**src/rtl/hazard_ctrl.sv**
```systemverilog
// hazard_ctrl -- pipeline hazard controller for the 5-stage MIPS core (ID stage).
//
// Detects load-use hazards that EX forwarding cannot cover, flushes IF/ID and
// ID/EX on a taken branch/jump, and sequences the multi-cycle MULT/DIV unit.
// While that unit is busy, any HI/LO consumer in ID is held back.
//
// Optional build macro: HAZARD_STATS_EN adds a saturating 32-bit stall counter
// (StallCnt) that counts every clock on which PCWrite is low.
//
// Ports:
//   clk, rst_n          core clock (rising edge), async active-low reset
//   Rs_ID, Rt_ID        source fields of the instruction in ID
//   UseRt_ID            ID instruction actually reads rt
//   MemRead_EX          EX instruction is a load
//   RegWtaddr_EX        EX destination register
//   BranchTaken_EX      branch/jump in EX resolved taken
//   MulStart_EX         MULT/MULTU in EX this cycle
//   DivStart_EX         DIV/DIVU in EX this cycle
//   MdUse_ID            ID instruction reads HI/LO or is itself an MD op
//   PCWrite, IFIDWrite  PC / IF-ID enables
//   IFIDFlush           clear IF/ID to NOP
//   IDEXFlush           clear ID/EX to NOP (bubble)
//   MdBusy              MD unit occupied
//   MdDone              one-cycle pulse on the final MD cycle
//   MdState             debug view of the MD FSM state (0 IDLE, 1 MUL, 2 DIV)
//   StallCnt            (HAZARD_STATS_EN only) saturating stall-cycle count
//
// No handshakes here: every input is a per-cycle level from the pipeline and
// every output is a per-cycle level consumed by the pipeline registers.

module hazard_ctrl #(
  parameter int MUL_CYCLES = 4,
  parameter int DIV_CYCLES = 32
) (
  input  logic        clk,
  input  logic        rst_n,
  input  logic [4:0]  Rs_ID,
  input  logic [4:0]  Rt_ID,
  input  logic        UseRt_ID,
  input  logic        MemRead_EX,
  input  logic [4:0]  RegWtaddr_EX,
  input  logic        BranchTaken_EX,
  input  logic        MulStart_EX,
  input  logic        DivStart_EX,
  input  logic        MdUse_ID,
  output logic        PCWrite,
  output logic        IFIDWrite,
  output logic        IFIDFlush,
  output logic        IDEXFlush,
  output logic        MdBusy,
  output logic        MdDone,
  output logic [1:0]  MdState
`ifdef HAZARD_STATS_EN
  ,
  output logic [31:0] StallCnt
`endif
);

  localparam int CW = $clog2(DIV_CYCLES) + 1;

  typedef enum logic [1:0] {
    ST_IDLE = 2'd0,
    ST_MUL  = 2'd1,
    ST_DIV  = 2'd2
  } md_state_t;

  md_state_t         r_state;
  md_state_t         w_state_nxt;
  logic [CW-1:0]     r_cnt;
  logic [CW-1:0]     w_cnt_nxt;
  logic              w_lu;
  logic              w_mh;
  logic              w_md_active;

  // State register
  always_ff @(posedge clk or negedge rst_n) begin
    if (!rst_n) begin
      r_state <= ST_IDLE;
      r_cnt   <= '0;
    end else begin
      r_state <= w_state_nxt;
      r_cnt   <= w_cnt_nxt;
    end
  end

  // Next-state logic. The start cycle itself is the first occupied cycle, so
  // the counter loads N-1 and the FSM spends N-1 cycles in MUL/DIV.
  // Starts arriving outside IDLE are ignored (MH keeps them out of EX).
  always_comb begin
    w_state_nxt = r_state;
    w_cnt_nxt   = r_cnt;
    case (r_state)
      ST_IDLE: begin
        if (DivStart_EX) begin
          w_state_nxt = ST_DIV;
          w_cnt_nxt   = CW'(DIV_CYCLES - 1);
        end else if (MulStart_EX) begin
          w_state_nxt = ST_MUL;
          w_cnt_nxt   = CW'(MUL_CYCLES - 1);
        end
      end
      ST_MUL, ST_DIV: begin
        if (r_cnt == CW'(1)) begin
          w_state_nxt = ST_IDLE;
          w_cnt_nxt   = '0;
        end else begin
          w_cnt_nxt   = r_cnt - CW'(1);
        end
      end
      default: begin
        w_state_nxt = ST_IDLE;
        w_cnt_nxt   = '0;
      end
    endcase
  end

  assign w_md_active = (r_state != ST_IDLE);
  assign MdDone      = w_md_active && (r_cnt == CW'(1));
  // Busy also covers the cycle the MD op sits in EX, so an HI/LO consumer
  // directly behind it is held.
  assign MdBusy      = w_md_active || MulStart_EX || DivStart_EX;
  assign MdState     = r_state;

  assign w_lu = MemRead_EX && (RegWtaddr_EX != 5'd0) &&
                ((RegWtaddr_EX == Rs_ID) || (UseRt_ID && (RegWtaddr_EX == Rt_ID)));
  // On the done cycle the result is being written back, so the consumer may go.
  assign w_mh = MdUse_ID && MdBusy && !MdDone;

  // Pipeline control; a taken branch overrides stalls since ID is wrong-path.
  always_comb begin
    PCWrite   = 1'b1;
    IFIDWrite = 1'b1;
    IFIDFlush = 1'b0;
    IDEXFlush = 1'b0;
    if (BranchTaken_EX) begin
      IFIDFlush = 1'b1;
      IDEXFlush = 1'b1;
    end else if (w_lu || w_mh) begin
      PCWrite   = 1'b0;
      IFIDWrite = 1'b0;
      IDEXFlush = 1'b1;
    end
  end

`ifdef HAZARD_STATS_EN
  logic [31:0] r_stall_cnt;

  always_ff @(posedge clk or negedge rst_n) begin
    if (!rst_n) begin
      r_stall_cnt <= '0;
    end else if (!PCWrite && (r_stall_cnt != 32'hFFFF_FFFF)) begin
      r_stall_cnt <= r_stall_cnt + 32'd1;
    end
  end

  assign StallCnt = r_stall_cnt;
`endif

endmodule
```
**config.mk**
```make
export PLATFORM = asap7
export DESIGN_NAME = hazard_ctrl
export DESIGN_NICKNAME = d
export VERILOG_FILES = /design/src/rtl/hazard_ctrl.sv
export SDC_FILE = /design/constraint.sdc
export NUM_CORES = 1
export LEC_CHECK = 0
export BUFFER_PORTS_ARGS = -buffer_cell BUFx2_ASAP7_75t_R
export CORE_MARGIN = 1.5
export CORE_UTILIZATION = 52
export CORNER = BC
export CTS_CLUSTER_DIAMETER = 15
export DETAILED_ROUTE_END_ITERATION = 10
export GPL_TIMING_DRIVEN = 0
export PLACE_DENSITY_LB_ADDON = 0.15
export REMOVE_ABC_BUFFERS = 1
export SYNTH_ARGS = -nofsm -noshare
export SYNTH_HDL_FRONTEND = slang
export SYNTH_SLANG_ARGS = --single-unit
export TNS_END_PERCENT = 100
```
**constraint.sdc**
```tcl
# times in ps, capacitances in fF
create_clock -name clk -period 520 [get_ports clk]
set_clock_uncertainty 10 [all_clocks]
set_input_delay 130 -clock clk [delete_from_list [all_inputs] [get_ports clk]]
set_output_delay 130 -clock clk [all_outputs]
set_load 1 [all_outputs]
```
# After elaboration in Yosys (flattened, before gate mapping)
# Cells that the tools add are included.
# totals
regBits	8
word_cells	39
# op_classes
n_addsub	1
eq_ne	7
n_mux	13
n_reduce_logical	16
# ops
operator	n
$mux 6	3
$pmux 6 s2	1
$eq 5x5->1	2
$eq 6x1->1 const B	1
$logic_and 1x1->1	6
$mux 2	3
$sub 6x1->6 const B	1
$mux 1	5
$reduce_bool 5->1	1
$logic_or 1x1->1	4
$pmux 2 s2	1
$ne 3x3->1 const B	1
$eq 2x1->1 const B	1
$eq 2x2->1 const B	1
$logic_not 2->1	1
$ne 2x2->1 const B	1
$reduce_and 2->1	1
$reduce_bool 2->1	1
$reduce_or 2->1	1
$logic_not 1->1	1

# Logic depth before layout (Yosys ltp)
# Gate-level depths: netlist of run 1.
# depth
word_depth	8
ltp_mapped	7

# Worst setup path after synthesis of run 1
# No wires, ideal clock.
# synth_timing
path_type	input to output
startpoint	input RegWtaddr_EX[3]
endpoint	output PCWrite
arrival_ps	218.4
path_slack_ps	161.6
cell_stages	5
cell_sequence	XNOR2x2 AND5x1 AO21x1 AOI22x1 BUFx2
# synth_via
elab_chain_len	7
word_cells_on_any_way	10
classes_between	eq/ne: 2; mux: 2; reduce/logical: 6
# synth_lines
item	line_no	text
start, declared	41	input logic [4:0] RegWtaddr_EX,
$eq 5x5->1	125	((RegWtaddr_EX == Rs_ID) || (UseRt_ID && (RegWtaddr_EX == Rt_ID)));
$logic_and 1x1->1	125	
$logic_or 1x1->1	125	
$logic_and 1x1->1 (*)	124	assign w_lu = MemRead_EX && (RegWtaddr_EX != 5'd0) &&
$logic_or 1x1->1 (*)	138	end else if (w_lu || w_mh) begin
$mux 1 (*) (2 in a row)	--	
end, declared	46	output logic PCWrite,
# Mark *: on every way between the ends. The rest lies on a longest branch, timed or not.

# Worst setup path after layout of run 1
# layout_timing
startpoint	input RegWtaddr_EX[3]
endpoint	output IDEXFlush
# layout_via
elab_chain_len	7
word_cells_on_any_way	10
classes_between	eq/ne: 2; mux: 2; reduce/logical: 6
# layout_lines
item	line_no	text
$eq 5x5->1	125	
$logic_and 1x1->1	125	
$logic_or 1x1->1	125	
$logic_and 1x1->1 (*)	124	
$logic_or 1x1->1 (*)	138	
$mux 1 (*)	138	
$mux 1 (*)	135	if (BranchTaken_EX) begin
end, declared	49	output logic IDEXFlush,
# Marked as above.

==> flow_metrics.env, run 1 <==
export IMPL_run_status="finished, final reports clean"
export IMPL_synth_area_sq_um=10.4
export IMPL_avgSynthCellArea_sq_um=0.133
export IMPL_vias_per_cell=5.56
export IMPL_pwr_share_clk_pct=10.4
export IMPL_cts_tree="built"
export IMPL_drc=0
export IMPL_dr_pass1_iters=3
export IMPL_gr_total_overflow=0
export IMPL_fmax_ghz=2.58
export IMPL_crit_path_end_kind="primary output"
export IMPL_async_flop_share_pct=100
export IMPL_finalNonFillerCells=147
export IMPL_nets=140
export IMPL_slowest_delay_ps=29
export IMPL_hold_slack_ps=42.2
export IMPL_critPathSlowestCell="AND5x1"
export IMPL_critPathKind="in2out"
export IMPL_cts_sinks=8
export IMPL_htreeDepth=1
export IMPL_synth_cells_most_frequent="INVx1, XNOR2x2, DFFASRHQNx1, AO21x1, AND3x1"
export IMPL_drt_wl_total_microns=212
export IMPL_ys_flop_type="DFFASRHQNx1"
export IMPL_num_rows=16
export IMPL_clkTransAtPathRegs_ps=11
export IMPL_power_leakage_nw=8.00
export IMPL_place_ws_ps=133
export IMPL_cts_buffer_depth=2
export IMPL_power_mw=0.147
export IMPL_dp_final_hpwl_microns=184
export IMPL_grtUsageTotal_pct=4.86
export IMPL_worstSetupStartpoint="RegWtaddr_EX[3]"
export IMPL_wl_m4_microns=18
export IMPL_crit_path_end="IDEXFlush"
export IMPL_die_area_sq_um=55.8
export IMPL_cts_resized=0
export IMPL_ys_warn_count=1
export IMPL_die_w_microns=7.47
export IMPL_power_density_nw_per_um2=10700
export IMPL_core_area_sq_um=19.1
export IMPL_layout_drive_gt1_share_pct=50.4
export IMPL_synthToLayoutAreaGrowth_pct=32.3
export IMPL_path_cells="BUFx2 -> XNOR2x2 -> AND5x1 -> AO21x1 -> AO221x1 -> BUFx2"
export IMPL_cts_setup_buffers=0
export IMPL_p_seq_share_pct=36.5
export IMPL_finalCritPeriodShare_pct=74.4
export IMPL_grt_pass1_vias=820
export IMPL_hold_violations=0
export IMPL_worstRegToRegCells=4
export IMPL_power_switching_mw=0.0554
export IMPL_yosys_top_cells_area="DFFASRHQNx1, XNOR2x2, AO21x1"
export IMPL_worstPathArrival_ps=247
export IMPL_finalMaxSlewViolations=0
export IMPL_setup_viol=0
export IMPL_hold_buffers=0
export IMPL_drtAntennaViolNets=0
export IMPL_synth_cells=78
export IMPL_clkLatencyLatePin_ps=27
export IMPL_grt_max_degree=9
export IMPL_cp_start_kind="input port"
export IMPL_cts_inserted_buffers=3
export IMPL_port_buffers=30
export IMPL_period_needed_ps=387
export IMPL_wl_per_cell_microns=1.44
export IMPL_gp_congestion=0.518
export IMPL_vias=817
export IMPL_synth_most_common_cell="INVx1"
export IMPL_root_buffer="BUFx2"
export IMPL_required_ps=380
export IMPL_io_pins=31
export IMPL_dr_wl_m3_microns=97
export IMPL_yosysTopAreaCell="DFFASRHQNx1"
export IMPL_maxCapViolations=0
export IMPL_r2r_end="r_cnt[5]"
export IMPL_ys_seq_area_share_pct=29.2
export IMPL_grt_pass1_wl_microns=356
export IMPL_reg2reg_slack_ps=340
export IMPL_yosysUniqueCellTypes=29
export IMPL_die_h_microns=7.47
export IMPL_antenna_cells=0
export IMPL_yosys_area_top_type_share_pct=29.2
export IMPL_finalSetupTns_ps=0
export IMPL_setup_ws_ps=133
export IMPL_p_sw_share_pct=37.8
export IMPL_dp_cells=144
export IMPL_cp_common_cell="BUFx2"
export IMPL_drt_m2_wl_microns=71
export IMPL_rsz0062_at_grt="false"
export IMPL_ys_ff_latch=8
export IMPL_initial_utilization_pct=54.3
export IMPL_max_slew_margin_pct=83.4
export IMPL_tightest_slew_ps=53.0
export IMPL_cp_max_fo=3
export IMPL_worstReg2RegStart="MdState[0]"
export IMPL_intPower_mw=0.0913
export IMPL_p_comb_share_pct=53.2
export IMPL_drtIter0Drc=18
export IMPL_min_path_type="reg2reg"
export IMPL_ir_worst_vdd_v=0.00419
power by group through the flow:
stage	combinational [mW]	sequential (mW)	clock, mW
finish	0.0780	0.0535	0.0153
global route	0.0817	0.0549	0.0165
CTS	0.0784	0.0533	0.0157
detailed placement	0.0783	0.0539	0
global placement	0.0774	0.0536	0
floorplan	0.0656	0.0516	0
worst max-delay path: cells and delay by family:
family	cells	cell delay, ps
compound gates	2	38
xor+xnor	1	21
buf+inv	2	28
simple gates	1	29
layout by cell type, fill, tap and decap left out:
master and n:
AND5x1 1, AOI22x1 1, AND2x2 4, AND4x1 3, AO21x1 7, AO21x2 1
INVx5 1, NOR2x1 1, DFFASRHQNx1 8, AO221x1 2, BUFx2 33, AO32x1 1
XOR2x2 2, XNOR2x2 10, INVx1 11, TIEHIx1 8, NAND2x1 3, AOI21x1 2
AOI211x1 1, AND3x1 5, OR4x1 1, MAJx2 1, AND2x4 1, OA21x2 3
OA211x2 1, NAND3x1 1, AND3x4 1, OAI21x1 1
cell families (layout without fill, tap and decap cells):
| logic type | after synthesis | in the layout | share of synthesized area, % |
|---|---|---|---|
| buf+inv | 15 | 45 | 8.42 |
| compound gates | 20 | 20 | 21.3 |
| fa+ha+maj | 1 | 1 | 1.26 |
| other cells | 1 | 8 | 0.421 |
| flops | 8 | 8 | 29.2 |
| simple gates | 21 | 21 | 20.9 |
| xor+xnor | 12 | 12 | 18.5 |
final cells by class:
class | count | area (sq um)
tie | 8 | 0.350
sequential | 8 | 3.03
tap | 32 | 0.933
clock buffer | 3 | 0.219
inverter | 12 | 0.583
fill | 106 | 5.38
timing repair buffer | 30 | 2.19
multi-input combinational | 54 | 6.44
worst min-delay path by stage:
stage,start,end,cells past startpoint
after floorplan,r_cnt[1],r_cnt[1],1
after global placement,r_cnt[1],r_cnt[1],1
after detailed placement,r_cnt[1],r_cnt[1],1
after CTS,r_cnt[1],r_cnt[1],1
after global routing,r_cnt[5],r_cnt[5],2
final,r_cnt[1],r_cnt[1],1
metal layers:
metal	track usage, %	part of all wire, %	vias to the layer above
M1	-	-	332
M2	9.31	33	410
M3	8.71	46	52
M4	1.74	8.5	23
M5	4.34	11	0
M6	0	0	0
M7	0	0	-
state kept, by name (all words and copies together) (netlist names):
signal / cells
MdState: 2
r_cnt: 6
through the flow:
stage / cell area [sq um] / utilization (%)
2_1_floorplan: 10.4 / -
4_1_cts: 13.7 / 71.9
5_1_grt: 13.7 / 71.9
3_3_place_gp: 13.5 / 70.7
3_5_place_dp: 13.5 / 70.7
6_report: 13.7 / 71.9
Note: power is estimated with default switching activity, not from simulation.
==> inputs of run 2 (changes only) <==
--- a/config.mk
+++ b/config.mk
@@ -7,7 +7,7 @@
 export LEC_CHECK = 0
 export BUFFER_PORTS_ARGS = -buffer_cell BUFx2_ASAP7_75t_R
 export CORE_MARGIN = 1.5
-export CORE_UTILIZATION = 52
+export CORE_UTILIZATION = 49
 export CORNER = BC
 export CTS_CLUSTER_DIAMETER = 15
 export DETAILED_ROUTE_END_ITERATION = 10
==> constraint.sdc (replaced) <==
# times in ps, capacitances in fF
create_clock -name clk -period 390 [get_ports clk]
set_clock_uncertainty 10 [all_clocks]
set_input_delay 97.5 -clock clk [delete_from_list [all_inputs] [get_ports clk]]
set_output_delay 97.5 -clock clk [all_outputs]
set_load 1 [all_outputs]
==> flow_metrics.env, run 2 (synthesized netlist as in run 1, its figures left out) <==
export IMPL_initial_utilization_pct=52.4
export IMPL_worstReg2RegStart="MdState[0]"
export IMPL_vias=844
export IMPL_run_status="finished, final reports clean"
export IMPL_cts_inserted_buffers=3
export IMPL_slowest_delay_ps=29
export IMPL_worstSetupStartpoint="RegWtaddr_EX[1]"
export IMPL_htreeDepth=1
export IMPL_worstRegToRegCells=4
export IMPL_finalMaxSlewViolations=0
export IMPL_finalSetupTns_ps=0
export IMPL_power_density_nw_per_um2=14300
export IMPL_crit_path_end_kind="primary output"
export IMPL_gp_congestion=0.516
export IMPL_gr_total_overflow=0
export IMPL_wl_per_cell_microns=1.48
export IMPL_tightest_slew_ps=50.8
export IMPL_die_area_sq_um=57.9
export IMPL_cp_max_fo=3
export IMPL_dr_wl_m3_microns=92
export IMPL_period_needed_ps=321
export IMPL_required_ps=283
export IMPL_final_cell_mix="BUFx2, INVx1, XNOR2x2, DFFASRHQNx1, TIEHIx1"
export IMPL_cp_start_kind="input port"
export IMPL_drt_wl_total_microns=218
export IMPL_grt_max_degree=9
export IMPL_setup_viol=0
export IMPL_cts_resized=0
export IMPL_crit_path_end="IDEXFlush"
export IMPL_clkLatencyLatePin_ps=28
export IMPL_power_leakage_nw=8.00
export IMPL_dr_pass1_iters=2
export IMPL_r2r_end="r_cnt[5]"
export IMPL_nets=140
export IMPL_worstPathArrival_ps=214
export IMPL_path_cells="BUFx2 -> XNOR2x2 -> AND5x1 -> AO21x1 -> AO221x1 -> BUFx2"
export IMPL_maxCapViolations=0
export IMPL_cp_common_cell="BUFx2"
export IMPL_num_rows=16
export IMPL_cts_sinks=8
export IMPL_ir_worst_vdd_v=0.00490
export IMPL_reg2reg_slack_ps=210
export IMPL_hold_buffers=0
export IMPL_finalCritPeriodShare_pct=82.3
export IMPL_grt_pass1_vias=825
export IMPL_die_h_microns=7.61
export IMPL_drt_m2_wl_microns=81
export IMPL_hold_violations=0
export IMPL_cts_buffer_depth=2
export IMPL_dp_final_hpwl_microns=186
export IMPL_cts_tree="built"
export IMPL_power_mw=0.196
export IMPL_antenna_cells=0
export IMPL_grtUsageTotal_pct=4.79
export IMPL_largest_register="r_cnt"
export IMPL_critPathSlowestCell="AND5x1"
export IMPL_fmax_ghz=3.11
export IMPL_layout_drive_gt1_share_pct=50.4
export IMPL_nFillCells=103
export IMPL_rsz0062_at_grt="false"
export IMPL_core_area_sq_um=19.8
export IMPL_min_from="r_cnt[1]"
export IMPL_die_w_microns=7.61
export IMPL_max_slew_margin_pct=84.1
export IMPL_largest_reg_flops=6
export IMPL_critPathKind="in2out"
export IMPL_cts_setup_buffers=0
export IMPL_drtIter0Drc=40
export IMPL_port_buffers=30
export IMPL_grt_pass1_wl_microns=364
export IMPL_wl_m4_microns=21
export IMPL_min_path_type="reg2reg"
export IMPL_clkTransAtPathRegs_ps=11
export IMPL_vias_per_cell=5.74
export IMPL_drtAntennaViolNets=0
export IMPL_final_common_cell="BUFx2"
export IMPL_drc=0
export IMPL_root_buffer="BUFx2"
export IMPL_io_pins=31
export IMPL_synthToLayoutAreaGrowth_pct=32.3
==> run 2: cell counts in the layout (fill, tap and decap cells not counted) <==
Identical to the previous run, type by type.
==> run 2: per-layer routing <==
layer  global-route usage (%)  part of all wire, %
M2                       9.48                   37
M3                       8.38                   42
M4                       2.70                  9.6
M5                       3.26                   11
M6                          0                    0
M7                          0                    0
==> run 2: layout make-up <==
type                            count  area [sq um]  area share (%)
Tap cell                           32         0.933            6.79
Inverter                           12         0.583            4.24
Multi-Input combinational cell     54          6.44            46.9
Timing Repair Buffer               30          2.19            15.9
Tie cell                            8         0.350            2.55
Sequential cell                     8          3.03            22.1
Clock buffer                        3         0.219            1.59
==> run 2: report_power, final <==
part / total, mW / switching [mW] / internal (mW)
Combinational: 0.105 / 0.0417 / 0.0628
Sequential: 0.0709 / 0.0223 / 0.0486
Clock: 0.0208 / 0.0105 / 0.0103
==> run 2: how the worst min path moves through the flow <==
stage / end / slack [ps] / cells past startpoint
6_report: r_cnt[1] / 42 / 1
4_1_cts: r_cnt[1] / 41 / 1
3_3_place_gp: r_cnt[1] / 41 / 1
2_1_floorplan: r_cnt[1] / 38 / 1
3_5_place_dp: r_cnt[1] / 41 / 1
5_1_grt: r_cnt[1] / 42 / 1
==> run 2: per-stage QoR <==
stage / cell area [sq um] / util [%] / setup slack [ps] / cells / hold slack (ps)
global placement: 13.5 / 68.2 / 69.2 / 144 / 41.2
detailed placement: 13.5 / 68.2 / 68.5 / 144 / 41.1
finish: 13.7 / 69.3 / 68.8 / 147 / 41.7
CTS: 13.7 / 69.3 / 68.4 / 147 / 41.3
floorplan: 10.4 / - / 100 / 82 / 38.4
global route: 13.7 / 69.3 / 64.1 / 147 / 42.3
==> run 2: worst max-delay path, delay by kind of cell <==
| kind | cells | cell delay (ps) |
|---|---|---|
| AOI/OAI and AO/OA | 2 | 37 |
| and+or+nand+nor | 1 | 29 |
| xor gates and xnor gates | 1 | 21 |
| buffers and inverters | 2 | 28 |
==> inputs of run 3 (changes only) <==
--- a/config.mk
+++ b/config.mk
@@ -7,7 +7,7 @@
 export LEC_CHECK = 0
 export BUFFER_PORTS_ARGS = -buffer_cell BUFx2_ASAP7_75t_R
 export CORE_MARGIN = 1.5
-export CORE_UTILIZATION = 49
+export CORE_UTILIZATION = 44
 export CORNER = BC
 export CTS_CLUSTER_DIAMETER = 15
 export DETAILED_ROUTE_END_ITERATION = 10
==> constraint.sdc (replaced) <==
# times in ps, capacitances in fF
create_clock -name clk -period 266 [get_ports clk]
set_clock_uncertainty 10 [all_clocks]
set_input_delay 66.5 -clock clk [delete_from_list [all_inputs] [get_ports clk]]
set_output_delay 66.5 -clock clk [all_outputs]
set_load 1 [all_outputs]
==> flow_metrics.env, run 3 (synthesized netlist as in run 1, its figures left out) <==
export IMPL_hold_buffers=0
export IMPL_power_leakage_nw=8.36
export IMPL_die_w_microns=7.86
export IMPL_tightest_slew_ps=45.8
export IMPL_min_path_type="in2async"
export IMPL_multi_input_area_sq_um=6.44
export IMPL_worstRegToRegCells=5
export IMPL_dr_wl_m3_microns=106
export IMPL_num_rows=17
export IMPL_nFillCells=120
export IMPL_final_common_cell="BUFx2"
export IMPL_max_slew_margin_pct=85.7
export IMPL_finalSetupTns_ps=0
export IMPL_place_ws_ps=6.80
export IMPL_die_h_microns=7.86
export IMPL_grt_pass1_vias=909
export IMPL_dp_final_hpwl_microns=194
export IMPL_fmax_ghz=3.84
export IMPL_vias=846
export IMPL_power_mw=0.302
export IMPL_setup_viol=0
export IMPL_gr_total_overflow=0
export IMPL_htreeDepth=1
export IMPL_dr_pass1_iters=2
export IMPL_cp_max_fo=4
export IMPL_required_ps=190
export IMPL_path_cells="AND4x1 -> AND3x1 -> NAND2x1 -> AO221x1 -> BUFx2"
export IMPL_root_buffer="BUFx2"
export IMPL_gp_congestion=0.522
export IMPL_layout_drive_gt1_share_pct=52.1
export IMPL_clkTransAtPathRegs_ps=12
export IMPL_cp_top_family="simple AND/OR/NAND/NOR gates"
export IMPL_cp_start_kind="register"
export IMPL_finalCritPeriodShare_pct=97.9
export IMPL_finalMaxSlewViolations=0
export IMPL_ir_worst_vdd_v=0.00847
export IMPL_reg2reg_slack_ps=86
export IMPL_clkLatencyLatePin_ps=28
export IMPL_critPathKind="reg2out"
export IMPL_period_needed_ps=261
export IMPL_power_density_nw_per_um2=21300
export IMPL_hold_violations=0
export IMPL_antenna_cells=0
export IMPL_synthToLayoutAreaGrowth_pct=36.2
export IMPL_crit_cells=5
export IMPL_drtAntennaViolNets=0
export IMPL_run_status="finished, final reports clean"
export IMPL_die_area_sq_um=61.8
export IMPL_worstReg2RegStart="MdState[0]"
export IMPL_maxCapViolations=0
export IMPL_largest_register="r_cnt"
export IMPL_r2r_end="r_cnt[5]"
export IMPL_cts_tree="built"
export IMPL_core_area_sq_um=22.1
export IMPL_cts_sinks=8
export IMPL_cts_inserted_buffers=3
export IMPL_final_core_util_pct=64.2
export IMPL_initial_utilization_pct=47.1
export IMPL_vias_per_cell=5.53
export IMPL_final_cell_mix="BUFx2, INVx1, XNOR2x2, DFFASRHQNx1, TIEHIx1"
export IMPL_wl_m4_microns=32
export IMPL_crit_path_end_kind="primary output"
export IMPL_worstPathArrival_ps=184
export IMPL_port_buffers=30
export IMPL_drc=0
export IMPL_drtIter0Drc=6
export IMPL_ff_latch_area_sq_um=3.03
export IMPL_critPathSlowestCell="DFFASRHQNx1"
export IMPL_slowest_delay_ps=51
export IMPL_nets=144
export IMPL_cts_buffer_depth=2
export IMPL_path_buf_inv=1
export IMPL_rsz0062_at_grt="false"
export IMPL_grt_max_degree=9
export IMPL_setup_ws_ps=5.47
export IMPL_grtUsageTotal_pct=4.90
export IMPL_drt_wl_total_microns=227
export IMPL_largest_reg_flops=6
export IMPL_io_pins=31
export IMPL_wl_per_cell_microns=1.48
export IMPL_drt_m2_wl_microns=69
export IMPL_grt_pass1_wl_microns=372
run 3: how the worst max path moves through the flow:
stage	end	from
global route	IDEXFlush	r_cnt[4]
global placement	IDEXFlush	RegWtaddr_EX[3]
finish	IDEXFlush	r_cnt[4]
floorplan	IDEXFlush	RegWtaddr_EX[3]
detailed placement	IDEXFlush	RegWtaddr_EX[3]
CTS	IDEXFlush	r_cnt[2]
run 3: routing by layer:
metal	GRT usage [%]	part of all wire [%]	vias to the layer above
M7	0	0	-
M6	0	0	0
M5	3.71	7.9	0
M4	3.51	14	19
M3	9.63	47	53
M2	7.49	30	434
M1	-	-	340
run 3: layout make-up:
cell class	count	area share (%)
timing repair buffer	34	17.9
tie	8	2.47
sequential	8	21.4
tap	34	7.00
multi-input combinational	54	45.5
clock buffer	3	1.54
inverter	12	4.12
run 3: per-stage QoR:
stage                     hold WS (ps)  std cells  area (sq um)
after floorplan                   38.4         82          10.4
after global placement            41.1        146          13.6
after detailed placement          41.3        146          13.6
after CTS                         25.0        152          14.1
after global routing              24.4        153          14.2
final                             24.6        153          14.2
run 3: repair_timing:
item                       in CTS  in global routing
resized for setup               0                  0
hold endpoints to repair        0                  0
setup buffers                   3                  1
pin swaps                       0                  0
setup endpoints to repair       3                  1
run 3: worst reg2reg max path, stage by stage (launching register included):
cell and delay (ps):
DFFASRHQNx1 45, BUFx3 22, XOR2x2 33, AND4x1 27
AND3x1 19, AO21x1 11
run 3: power by group:
part	switching, mW	total, mW	internal [mW]
sequential	0.0238	0.0949	0.0711
clock	0.0161	0.0312	0.0151
combinational	0.0736	0.176	0.102
